==> src/rtl/load_align_unit.sv <==
// load_align_unit: aligns byte/halfword/word loads (splitting word-crossing accesses) for write-back
module load_align_unit #(
    parameter int ALLOW_MISALIGNED = 1,
    parameter int TAG_W            = 5
) (
    input  logic             clk,
    input  logic             reset,
    input  logic             req_valid,
    output logic             req_ready,
    input  logic [31:0]      req_addr,
    input  logic [1:0]       req_size,
    input  logic             req_sext,
    input  logic [TAG_W-1:0] req_tag,
    output logic             mem_req,
    output logic [29:0]      mem_addr,
    input  logic             mem_gnt,
    input  logic             mem_rvalid,
    input  logic [31:0]      mem_rdata,
    output logic             res_valid,
    input  logic             res_ready,
    output logic [31:0]      res_data,
    output logic [TAG_W-1:0] res_tag,
    output logic             res_split,
    output logic             res_align_err
);

    typedef enum logic [2:0] {IDLE, REQ1, WAIT1, REQ2, WAIT2, DONE} state_t;

    state_t             state_q;
    logic [1:0]         off_q;
    logic [1:0]         size_q;
    logic               sext_q;
    logic               cross_q;
    logic [31:0]        hi_q;
    logic               mem_req_q;
    logic [29:0]        mem_addr_q;
    logic               res_valid_q;
    logic [31:0]        res_data_q;
    logic [TAG_W-1:0]   res_tag_q;
    logic               res_split_q;
    logic               res_align_err_q;

    logic [1:0]         req_off;
    logic [1:0]         req_size_n;
    logic               req_cross;
    logic [31:0]        rot;
    logic [31:0]        mask_hi;
    logic [31:0]        merged;

    // Rotating left by the byte offset brings the addressed byte to bits 31:24.
    function automatic logic [31:0] rotl(input logic [31:0] w, input logic [1:0] o);
        logic [63:0] d;
        d = {w, w} << {o, 3'b000};
        return d[63:32];
    endfunction

    // Result bytes sit at the top of m; right-align them and extend.
    function automatic logic [31:0] extend(input logic [31:0] m, input logic [1:0] sz, input logic sx);
        return sz == 2'b00 ? {{24{sx & m[31]}}, m[31:24]} :
               sz == 2'b01 ? {{16{sx & m[31]}}, m[31:16]} : m;
    endfunction

    assign req_ready     = (state_q == IDLE);
    assign mem_req       = mem_req_q;
    assign mem_addr      = mem_addr_q;
    assign res_valid     = res_valid_q;
    assign res_data      = res_data_q;
    assign res_tag       = res_tag_q;
    assign res_split     = res_split_q;
    assign res_align_err = res_align_err_q;

    // Request decode plus the rotate-and-merge datapath for the returned words.
    // In the second word, bytes 0.. land right below the first word's bytes after
    // the same rotation, so a single mask on the offset merges them.
    always_comb begin
        req_off    = req_addr[1:0];
        req_size_n = (req_size == 2'b11) ? 2'b10 : req_size;
        req_cross  = (req_size_n == 2'b01 && req_off == 2'd3) || (req_size_n == 2'b10 && req_off != 2'd0);
        rot        = rotl(mem_rdata, off_q);
        mask_hi    = 32'hFFFF_FFFF << {off_q, 3'b000};
        merged     = hi_q | (rot & ~mask_hi);
    end

    // Control FSM with registered memory and result outputs.
    always_ff @(posedge clk) begin
        if (reset) begin
            state_q         <= IDLE;
            off_q           <= 2'd0;
            size_q          <= 2'd0;
            sext_q          <= 1'b0;
            cross_q         <= 1'b0;
            hi_q            <= 32'd0;
            mem_req_q       <= 1'b0;
            mem_addr_q      <= 30'd0;
            res_valid_q     <= 1'b0;
            res_data_q      <= 32'd0;
            res_tag_q       <= '0;
            res_split_q     <= 1'b0;
            res_align_err_q <= 1'b0;
        end else begin
            case (state_q)
                IDLE: begin
                    if (req_valid) begin
                        off_q     <= req_off;
                        size_q    <= req_size_n;
                        sext_q    <= req_sext;
                        cross_q   <= req_cross;
                        res_tag_q <= req_tag;
                        if (req_cross && ALLOW_MISALIGNED == 0) begin
                            state_q         <= DONE;
                            res_valid_q     <= 1'b1;
                            res_data_q      <= 32'd0;
                            res_split_q     <= 1'b0;
                            res_align_err_q <= 1'b1;
                        end else begin
                            state_q    <= REQ1;
                            mem_req_q  <= 1'b1;
                            mem_addr_q <= req_addr[31:2];
                        end
                    end
                end
                REQ1: begin
                    if (mem_gnt) begin
                        mem_req_q <= 1'b0;
                        state_q   <= WAIT1;
                    end
                end
                WAIT1: begin
                    if (mem_rvalid) begin
                        if (cross_q) begin
                            hi_q       <= rot & mask_hi;
                            mem_req_q  <= 1'b1;
                            mem_addr_q <= mem_addr_q + 30'd1;
                            state_q    <= REQ2;
                        end else begin
                            res_data_q      <= extend(rot, size_q, sext_q);
                            res_valid_q     <= 1'b1;
                            res_split_q     <= 1'b0;
                            res_align_err_q <= 1'b0;
                            state_q         <= DONE;
                        end
                    end
                end
                REQ2: begin
                    if (mem_gnt) begin
                        mem_req_q <= 1'b0;
                        state_q   <= WAIT2;
                    end
                end
                WAIT2: begin
                    if (mem_rvalid) begin
                        res_data_q      <= extend(merged, size_q, sext_q);
                        res_valid_q     <= 1'b1;
                        res_split_q     <= 1'b1;
                        res_align_err_q <= 1'b0;
                        state_q         <= DONE;
                    end
                end
                DONE: begin
                    if (res_ready) begin
                        res_valid_q <= 1'b0;
                        state_q     <= IDLE;
                    end
                end
                default: state_q <= IDLE;
            endcase
        end
    end

endmodule

==> config.mk <==
export PLATFORM = asap7
export DESIGN_NAME = load_align_unit
export DESIGN_NICKNAME = d
export VERILOG_FILES = /design/src/rtl/load_align_unit.sv
export SDC_FILE = /design/constraint.sdc
export NUM_CORES = 1
export LEC_CHECK = 0
export ABC_AREA = 1
export CORE_MARGIN = 1.5
export CORE_UTILIZATION = 28
export CORNER = TC
export CTS_BUF_LIST = BUFx2_ASAP7_75t_R
export DETAILED_ROUTE_END_ITERATION = 12
export DONT_BUFFER_PORTS = 1
export PLACE_DENSITY = 0.41
export SLEW_MARGIN = 15
export SYNTH_ARGS = -nofsm -noshare
export SYNTH_HDL_FRONTEND = slang
export SYNTH_SLANG_ARGS = --single-unit
==> constraint.sdc <==
# times in ps, capacitances in fF
create_clock -name clk -period 775 [get_ports clk]
set_clock_uncertainty 15 [all_clocks]
set_input_delay 38.75 -clock clk [delete_from_list [all_inputs] [get_ports clk]]
set_output_delay 38.75 -clock clk [all_outputs]
set_load 0.5 [all_outputs]
==> results of run 1 <==
placed cells by master (no fill, tap or decap), drive strengths merged:
master,netlist,routed
AND2,61,61
AND3,23,23
AO21,111,111
AO22,1,1
AO31,1,1
AO32,1,1
AOI21,107,107
AOI211,1,1
AOI22,3,3
AOI221,1,1
BUF,69,329
DFFHQN,111,111
INV,138,141
NAND2,147,147
NAND3,14,14
NOR2,117,117
NOR3,6,6
OA21,81,81
OA211,12,12
OA22,1,1
OAI21,96,96
OAI22,5,5
OR2,5,5
OR3,17,17
OR5,1,1
TIELO,1,1
XOR2,3,3
metrics by stage:
step                       util  cell area (sq um)  hold slack (ps)
after floorplan               -                127             32.7
after global placement    0.281                126             30.9
after detailed placement  0.281                126             31.0
after CTS                 0.325                145            -40.0
after global routing      0.335                150           -0.237
final                     0.335                150             8.98
critical path, cell delays in order, from the launching register on:
cell and delay [ps]:
DFFHQNx1 94, NAND2x2 39, NOR2x2 72, NAND2x1 42, OAI21x1 26, NOR2x2 78
INVx3 81, OR3x1 48, BUFx2 21, AOI21x1 11, BUFx2 22, BUFx2 16
worst max path at each step:
| stage | from | to | slack, ps | cells past startpoint |
|---|---|---|---|---|
| floorplan | state_q[2]$_SDFFE_PP0P_ | res_data[2]$_SDFFE_PP0P_ | 474 | 9 |
| global placement | state_q[0]$_SDFFE_PP0P_ | mem_addr[7]$_SDFFE_PP0P_ | 241 | 8 |
| detailed placement | state_q[0]$_SDFFE_PP0P_ | mem_addr[7]$_SDFFE_PP0P_ | 237 | 8 |
| CTS | state_q[0]$_SDFFE_PP0P_ | res_data[11]$_SDFFE_PP0P_ | 203 | 10 |
| global route | state_q[0]$_SDFFE_PP0P_ | mem_addr[7]$_SDFFE_PP0P_ | 159 | 11 |
| finish | state_q[0]$_SDFFE_PP0P_ | mem_addr[7]$_SDFFE_PP0P_ | 187 | 11 |
report_power, final:
| group | total (mW) | leakage (nW) | internal (mW) | switching (mW) |
|---|---|---|---|---|
| Clock | 0.0747 | 0.972 | 0.0166 | 0.0581 |
| Sequential | 0.286 | 24.7 | 0.244 | 0.0419 |
| Combinational | 0.606 | 105 | 0.258 | 0.347 |
cell families after synthesis:
logic type,Yosys count,share of synthesized area
XOR/XNOR,3,0.00380
AND/OR/NAND/NOR,391,0.286
other,1,0.000346
flip-flops,111,0.256
buffers and inverters,207,0.0965
AO/OA/AOI/OAI,421,0.357
registers in the layout, indices dropped and copies added, names as in the netlist:
name       cells
cross_q        1
hi_q          32
mem_addr      30
mem_req        1
off_q          2
res_data      32
res_split      1
res_tag        5
res_valid      1
sext_q         1
size_q         2
state_q        3
layout make-up:
| class | count | area (sq um) |
|---|---|---|
| inverters | 138 | 6.24 |
| clock inverters | 3 | 0.175 |
| flip-flops and latches | 111 | 32.4 |
| tie cells | 1 | 0.0437 |
| clock buffers | 12 | 0.875 |
| multi-input cells | 815 | 81.9 |
| repair buffers | 317 | 23.3 |
| well taps | 156 | 4.55 |
| fillers | 2369 | 297 |
layer usage:
layer / track usage / wire [microns]
M2: 0.186 / 1690
M5: 0.0152 / 95
M7: 0 / 0
M3: 0.140 / 1680
M6: 0 / 0
M4: 0.0339 / 336
==> flow_summary.json, run 1 <==
{
  "cts_tree": "done",
  "clockBufferDepth": 2,
  "fin_tns_setup_ps": 0,
  "hold_buffers": 251,
  "routabilityCongestion": 0.545,
  "synthDominantCellAreaShare": 0.256,
  "numPlacedInstances": 1228,
  "maxCapViolCount": 0,
  "first_pass_iters": 4,
  "endpoint_kind": "flip-flop",
  "fp.dieH_microns": 24.3,
  "coreArea_sq_um": 447,
  "ys.flop_type": "DFFHQNx1",
  "drtIter0Drc": 125,
  "hold_class": "in -> reg",
  "worstReg2RegStart": "state_q[0]$_SDFFE_PP0P_",
  "ys_seq_elements": 111,
  "layout_setup_ws_ps": 187,
  "fin_cells": 1553,
  "p_total_uw": 966,
  "insertion_delay_ps": 82,
  "die_w_microns": 24.3,
  "drc": 0,
  "dieArea_sq_um": 588,
  "slew_viol_final": 0,
  "syn_inst": 1134,
  "setup-violations-final": 0,
  "synthTopCellsByCount": "NAND2x1 (143), INVx1 (131), NOR2x1 (112)",
  "drive_gt1_frac": 0.369,
  "avgSynthCellArea_sq_um": 0.112,
  "grt_pass1_vias": 9528,
  "layout_min_cycle_time_ps": 588,
  "syn_to_final_growth_pct": 18.1,
  "htreeDepth": 3,
  "final_hold_viol_count": 0,
  "grt_max_degree": 64,
  "syn-num-nets": 1212,
  "powerDensity_nw_per_um2": 6460,
  "ir_drop_mv": 2.28,
  "synth-seq-area-share": 0.256,
  "min_delay_path_depth": 6,
  "hold_end": "res_data[20]$_SDFFE_PP0P_",
  "overflow": 0,
  "r2r_setup_slack_ps": 187,
  "arrival_ps": 645,
  "clock-root-buffer": "BUFx2",
  "startpoint_type": "flip-flop",
  "via_per_inst": 6.82,
  "yosysTopAreaCell": "DFFHQNx1",
  "boundaryPins": 150,
  "holdCritStartpoint": "mem_rdata[20]",
  "synth_cell_type_count": 37,
  "critPathRequiredTime_ps": 832,
  "num_rows": 78,
  "wl_per_cell_microns": 2.45,
  "crit_type": "reg -> reg",
  "rsz0062_at_grt": "no",
  "synth.top_cells.by_area": "DFFHQNx1 (26%), NAND2x1 (9.9%), AOI21x1 (9.9%)",
  "place_ws_ps": 237,
  "clk_pin_slew_ps": 53,
  "period_share": 0.759,
  "status": "complete, no violations",
  "grt_pass1_wl_microns": 5580,
  "portBuffers": 0,
  "nets": 1471,
  "initial_utilization": 0.283,
  "yosysWarnings": 1,
  "ys_async_sr_fraction": 0,
  "timing.rr.end": "mem_addr[7]$_SDFFE_PP0P_",
  "synth_most_common_cell": "NAND2x1",
  "synthesis.area_sq_um": 127,
  "relSlewSlack": 0.332,
  "cp_max_fo": 40,
  "fmax_mhz": 1700,
  "postCtsSetupBuffers": 0,
  "r2r_cells": 11,
  "worst_slew_pin_slew_ps": 214,
  "n_antenna_cell": 0,
  "track_usage": 0.0766,
  "vias": 10600,
  "totalWireLength_microns": 3800,
  "clock_sinks": 111,
  "ant_nets": 0,
  "dp_hpwl_microns": 2680,
  "cts_made_buffers": 9,
  "power_leakage_nw": 131
}
(Power assumes the default switching activity.)
==> run 2, diff against run 1 <==
==> constraint.sdc (replaced) <==
# times in ps, capacitances in fF
create_clock -name clk -period 590 [get_ports clk]
set_clock_uncertainty 15 [all_clocks]
set_input_delay 29.5 -clock clk [delete_from_list [all_inputs] [get_ports clk]]
set_output_delay 29.5 -clock clk [all_outputs]
set_load 0.5 [all_outputs]
==> flow_summary.json, run 2 (synthesized netlist as in run 1, its figures left out) <==
{
  "status": "complete, no violations",
  "syn_to_final_growth_pct": 22.3,
  "place_area_sq_um": 126,
  "final_hold_viol_count": 0,
  "clock_sinks": 111,
  "cpMostUsedCell": "BUFx2",
  "worst_slew_pin_slew_ps": 203,
  "dp_hpwl_microns": 2730,
  "cts_made_buffers": 9,
  "routabilityCongestion": 0.543,
  "period_share": 0.927,
  "coreArea_sq_um": 447,
  "cts_tree": "done",
  "layout_min_cycle_time_ps": 547,
  "regArea_sq_um": 32.4,
  "p_total_mw": 1.31,
  "relSlewSlack": 0.366,
  "ir_drop_mv": 2.63,
  "crit_chain": "NAND2x2 -> NOR2x2 -> BUFx3 -> INVx2 -> AND2x2 -> BUFx2 -> AO21x1 -> BUFx2 -> NAND2x1 -> AOI21x1 -> BUFx2",
  "track_usage": 0.0782,
  "drc": 0,
  "ant_nets": 0,
  "drtIter0Drc": 176,
  "critPathRequiredTime_ps": 649,
  "endpoint_kind": "flip-flop",
  "n_antenna_cell": 0,
  "drive_gt1_frac": 0.400,
  "fp.dieH_microns": 24.3,
  "postCtsSetupBuffers": 0,
  "dieArea_sq_um": 588,
  "grt_max_degree": 47,
  "fmax_mhz": 1830,
  "maxCapViolCount": 0,
  "design_area_sq_um": 155,
  "clk_pin_slew_ps": 60,
  "multi_input_area_sq_um": 81.9,
  "overflow": 0,
  "setup-violations-final": 0,
  "clock-root-buffer": "BUFx2",
  "clockBufferDepth": 2,
  "max_stage_delay_ps": 117,
  "die_w_microns": 24.3,
  "rsz0062_at_grt": "no",
  "worst_path_max_delay_cell": "INVx2",
  "boundaryPins": 150,
  "r2r_setup_slack_ps": 43,
  "initial_utilization": 0.283,
  "cp_max_fo": 36,
  "crit_type": "reg -> reg",
  "fillCellCount": 2394,
  "first_pass_iters": 4,
  "htreeDepth": 3,
  "fin_hold_ws_ps": 9.03,
  "vias": 10900,
  "fin_tns_setup_ps": 0,
  "power_leakage_nw": 138,
  "totalWireLength_microns": 3910,
  "num_rows": 78,
  "arrival_ps": 605,
  "powerDensity_nw_per_um2": 8470,
  "via_per_inst": 6.70,
  "wl_per_cell_microns": 2.41,
  "startpoint_type": "flip-flop",
  "insertion_delay_ps": 84,
  "hold_class": "in -> reg",
  "nets": 1541,
  "grt_pass1_wl_microns": 5680,
  "grt_pass1_vias": 9654,
  "final_cell_mix": "BUFx2 (388), NAND2x1 (143), INVx1 (128), NOR2x1 (112), AO21x1 (111)",
  "slew_viol_final": 0,
  "portBuffers": 0,
  "hold_buffers": 250,
  "mostFrequentLayoutCell": "BUFx2"
}
-- run 2: cell count changes in the layout (fill, tap and decap cells not counted) --
cell and delta:
INVx3 +1, INVx4 +1, BUFx2 +67, INVx5 +1, BUFx3 +1
-- run 2: final timing paths --
kind                                                 from                         to  cells after the start
worst max-delay path              state_q[0]$_SDFFE_PP0P_  mem_addr[25]$_SDFFE_PP0P_                     11
worst min-delay path                          req_addr[9]   mem_addr[7]$_SDFFE_PP0P_                      7
worst max register to register    state_q[0]$_SDFFE_PP0P_  mem_addr[25]$_SDFFE_PP0P_                     11
worst min register to register  res_data[27]$_SDFFE_PP0P_  res_data[27]$_SDFFE_PP0P_                      2
-- run 2: critical path, delay by kind of cell (launching register included) --
| family | cells | cell delay (ps) |
|---|---|---|
| flops | 1 | 95 |
| simple gates | 4 | 119 |
| compound gates | 2 | 30 |
| buf+inv | 5 | 222 |
-- run 2: layout make-up --
cell class / instances / area share
Clock buffer: 10 / 0.00471
Clock inverter: 6 / 0.00283
Inverter: 138 / 0.0403
Multi-Input combinational cell: 815 / 0.529
Sequential cell: 111 / 0.209
Tap cell: 156 / 0.0294
Tie cell: 1 / 0.000283
Timing Repair Buffer: 387 / 0.184
-- run 2: power breakdown --
| group | switching [mW] | leakage (nW) | internal (mW) |
|---|---|---|---|
| combinational | 0.459 | 112 | 0.364 |
| clock | 0.0834 | 1.14 | 0.0215 |
| sequential | 0.0604 | 24.7 | 0.321 |
| total | 0.603 | 138 | 0.707 |
-- run 2: through the flow --
stage / worst slack, ps / std cells / util
after floorplan: 289 / 1134 / -
after global placement: 129 / 1229 / 0.282
after detailed placement: 126 / 1229 / 0.282
after CTS: 70.5 / 1495 / 0.325
after global routing: 32.0 / 1624 / 0.346
final: 43.3 / 1624 / 0.346
-- run 2: layer usage --
layer | track usage | up-vias | routed length (microns)
M1 | - | 4366 | -
M2 | 0.184 | 6005 | 1690
M3 | 0.146 | 418 | 1790
M4 | 0.0313 | 90 | 299
M5 | 0.0214 | 0 | 125
M6 | 0 | 0 | 0
M7 | 0 | - | 0
==> run 3, diff against run 2 <==
--- a/config.mk
+++ b/config.mk
@@ -7,12 +7,12 @@
 export LEC_CHECK = 0
 export ABC_AREA = 1
 export CORE_MARGIN = 1.5
-export CORE_UTILIZATION = 28
+export CORE_UTILIZATION = 59
 export CORNER = TC
 export CTS_BUF_LIST = BUFx2_ASAP7_75t_R
 export DETAILED_ROUTE_END_ITERATION = 12
 export DONT_BUFFER_PORTS = 1
-export PLACE_DENSITY = 0.41
+export PLACE_DENSITY = 0.74
 export SLEW_MARGIN = 15
 export SYNTH_ARGS = -nofsm -noshare
 export SYNTH_HDL_FRONTEND = slang
==> flow_summary.json, run 3 (synthesized netlist as in run 1, its figures left out) <==
{
  "status": "complete, no violations",
  "coreArea_sq_um": 209,
  "fin_tns_setup_ps": 0,
  "clock-root-buffer": "BUFx2",
  "powerDensity_nw_per_um2": 8610,
  "timing.rr.end": "res_data[4]$_SDFFE_PP0P_",
  "drc": 0,
  "mostFrequentLayoutCell": "BUFx2",
  "totalWireLength_microns": 3320,
  "regArea_sq_um": 32.4,
  "insertion_delay_ps": 78,
  "vias": 10900,
  "top_layer": "M6",
  "num_rows": 53,
  "pwr-share-seq": 0.301,
  "drtIter0Drc": 158,
  "rsz0062_at_grt": "no",
  "final_cell_mix": "BUFx2 (292), NAND2x1 (143), INVx1 (128), NOR2x1 (112), AO21x1 (111)",
  "final_hold_viol_count": 0,
  "layout_min_cycle_time_ps": 515,
  "clock_sinks": 111,
  "m2_length_microns": 1220,
  "place_area_sq_um": 124,
  "nets": 1444,
  "layout_setup_ws_ps": 75.5,
  "worstReg2RegStart": "state_q[2]$_SDFFE_PP0P_",
  "critPathRequiredTime_ps": 642,
  "worst_path_max_delay_cell": "DFFHQNx1",
  "period_share": 0.872,
  "p_total_mw": 1.26,
  "initial_utilization": 0.607,
  "startpoint_type": "flip-flop",
  "ant_nets": 0,
  "worst_slew_pin_slew_ps": 242,
  "track_usage": 0.127,
  "grt_max_degree": 62,
  "clk_pin_slew_ps": 59,
  "wl_m4_microns": 486,
  "htreeDepth": 3,
  "hold_class": "in -> reg",
  "design_area_sq_um": 146,
  "dieArea_sq_um": 311,
  "arrival_ps": 567,
  "maxCapViolCount": 0,
  "startpoint": "state_q[2]$_SDFFE_PP0P_",
  "cp-endpoint": "res_data[4]$_SDFFE_PP0P_",
  "fmax_mhz": 1940,
  "cts_made_buffers": 9,
  "r2r_setup_slack_ps": 75,
  "via_per_inst": 7.40,
  "boundaryPins": 150,
  "cpLargestDelayFamily": "buffers and inverters",
  "wl_m3_microns": 1500,
  "n_antenna_cell": 0,
  "setup-violations-final": 0,
  "fillCellCount": 1115,
  "drive_gt1_frac": 0.357,
  "syn_to_final_growth_pct": 15.5,
  "clockBufferDepth": 2,
  "cts_tree": "done",
  "grt_pass1_wl_microns": 5020,
  "routabilityCongestion": 0.580,
  "portBuffers": 0,
  "dp_hpwl_microns": 2250,
  "pwr-share-clk": 0.080,
  "relSlewSlack": 0.243,
  "crit_buf_inv": 6,
  "r2r_cells": 12,
  "wl_per_cell_microns": 2.25,
  "power.switching_uw": 586,
  "cp.depth": 12,
  "power_leakage_nw": 127,
  "multi_input_area_sq_um": 81.9,
  "first_pass_iters": 4,
  "crit_type": "reg -> reg",
  "pwr-share-comb": 0.619,
  "cpMostUsedCell": "BUFx2",
  "grt_pass1_vias": 9582,
  "fin_util": 0.701,
  "endpoint_kind": "flip-flop",
  "fp.dieH_microns": 17.6,
  "overflow": 0,
  "slew_viol_final": 0,
  "max_stage_delay_ps": 83,
  "internal_power_uw": 672,
  "sw_frac_of_total": 0.466,
  "crit_chain": "INVx2 -> AND3x1 -> BUFx3 -> NOR2x2 -> NOR2x2 -> INVx4 -> AOI21x1 -> BUFx2 -> OAI21x1 -> BUFx2 -> AOI21x1 -> BUFx2",
  "die_w_microns": 17.6,
  "place_ws_ps": 134,
  "ir_drop_mv": 3.46,
  "cp_max_fo": 46
}
run 3: cell types whose count changed in the layout (fill, tap and decap cells not counted):
cell / change
BUFx2: -96
INVx6: +1
INVx5: -1
BUFx3: -1
run 3: worst min-delay path, cell delays in order:
cell,delay [ps]
AND2x2,16
AOI21x1,9
NOR2x1,11
OAI21x1,13
NAND2x1,14
OAI21x1,15
AOI21x1,8
run 3: per-layer routing:
layer,track usage,vias to the layer above
M7,0,-
M3,0.235,861
M1,-,4172
M2,0.313,5792
M5,0.0306,2
M4,0.0404,105
M6,0,0
run 3: power groups by stage:
stage                     logic [mW]  clock network, mW  registers (mW)
after global placement         0.645                  0           0.390
after floorplan                0.624                  0           0.372
after global routing           0.814              0.106           0.383
final                          0.779              0.100           0.379
after detailed placement       0.648                  0           0.390
after CTS                      0.761             0.0986           0.378
run 3: what timing repair did:
item	in CTS	in global routing
setup buffers	0	0
hold buffers	241	42
endpoints found under the hold margin	110	29
run 3: cell type report:
cell class | instances | area share
repair buffers | 290 | 0.146
flip-flops and latches | 111 | 0.221
inverters | 138 | 0.0427
clock inverters | 6 | 0.00309
well taps | 106 | 0.0211
multi-input cells | 815 | 0.560
clock buffers | 10 | 0.00499
tie cells | 1 | 0.000299
run 3: how the worst min path moves through the flow:
stage / cells after the start / end / slack [ps] / startpoint
4_1_cts: 3 / res_tag[2]$_SDFFE_PP0P_ / -35 / req_tag[2]
3_5_place_dp: 1 / res_data[14]$_SDFFE_PP0P_ / 23 / reset
6_report: 7 / res_data[8]$_SDFFE_PP0P_ / 1 / mem_rdata[8]
2_1_floorplan: 2 / mem_addr[5]$_SDFFE_PP0P_ / 23 / req_addr[7]
5_1_grt: 7 / res_data[8]$_SDFFE_PP0P_ / -0.5 / mem_rdata[8]
3_3_place_gp: 1 / off_q[0]$_SDFFE_PP0P_ / 23 / req_addr[0]
run 3: metrics by stage:
step	std cells	hold slack, ps
2_1_floorplan	1134	23.4
3_3_place_gp	1178	23.1
3_5_place_dp	1178	22.5
4_1_cts	1435	-35.0
5_1_grt	1477	-0.532
6_report	1477	1.13
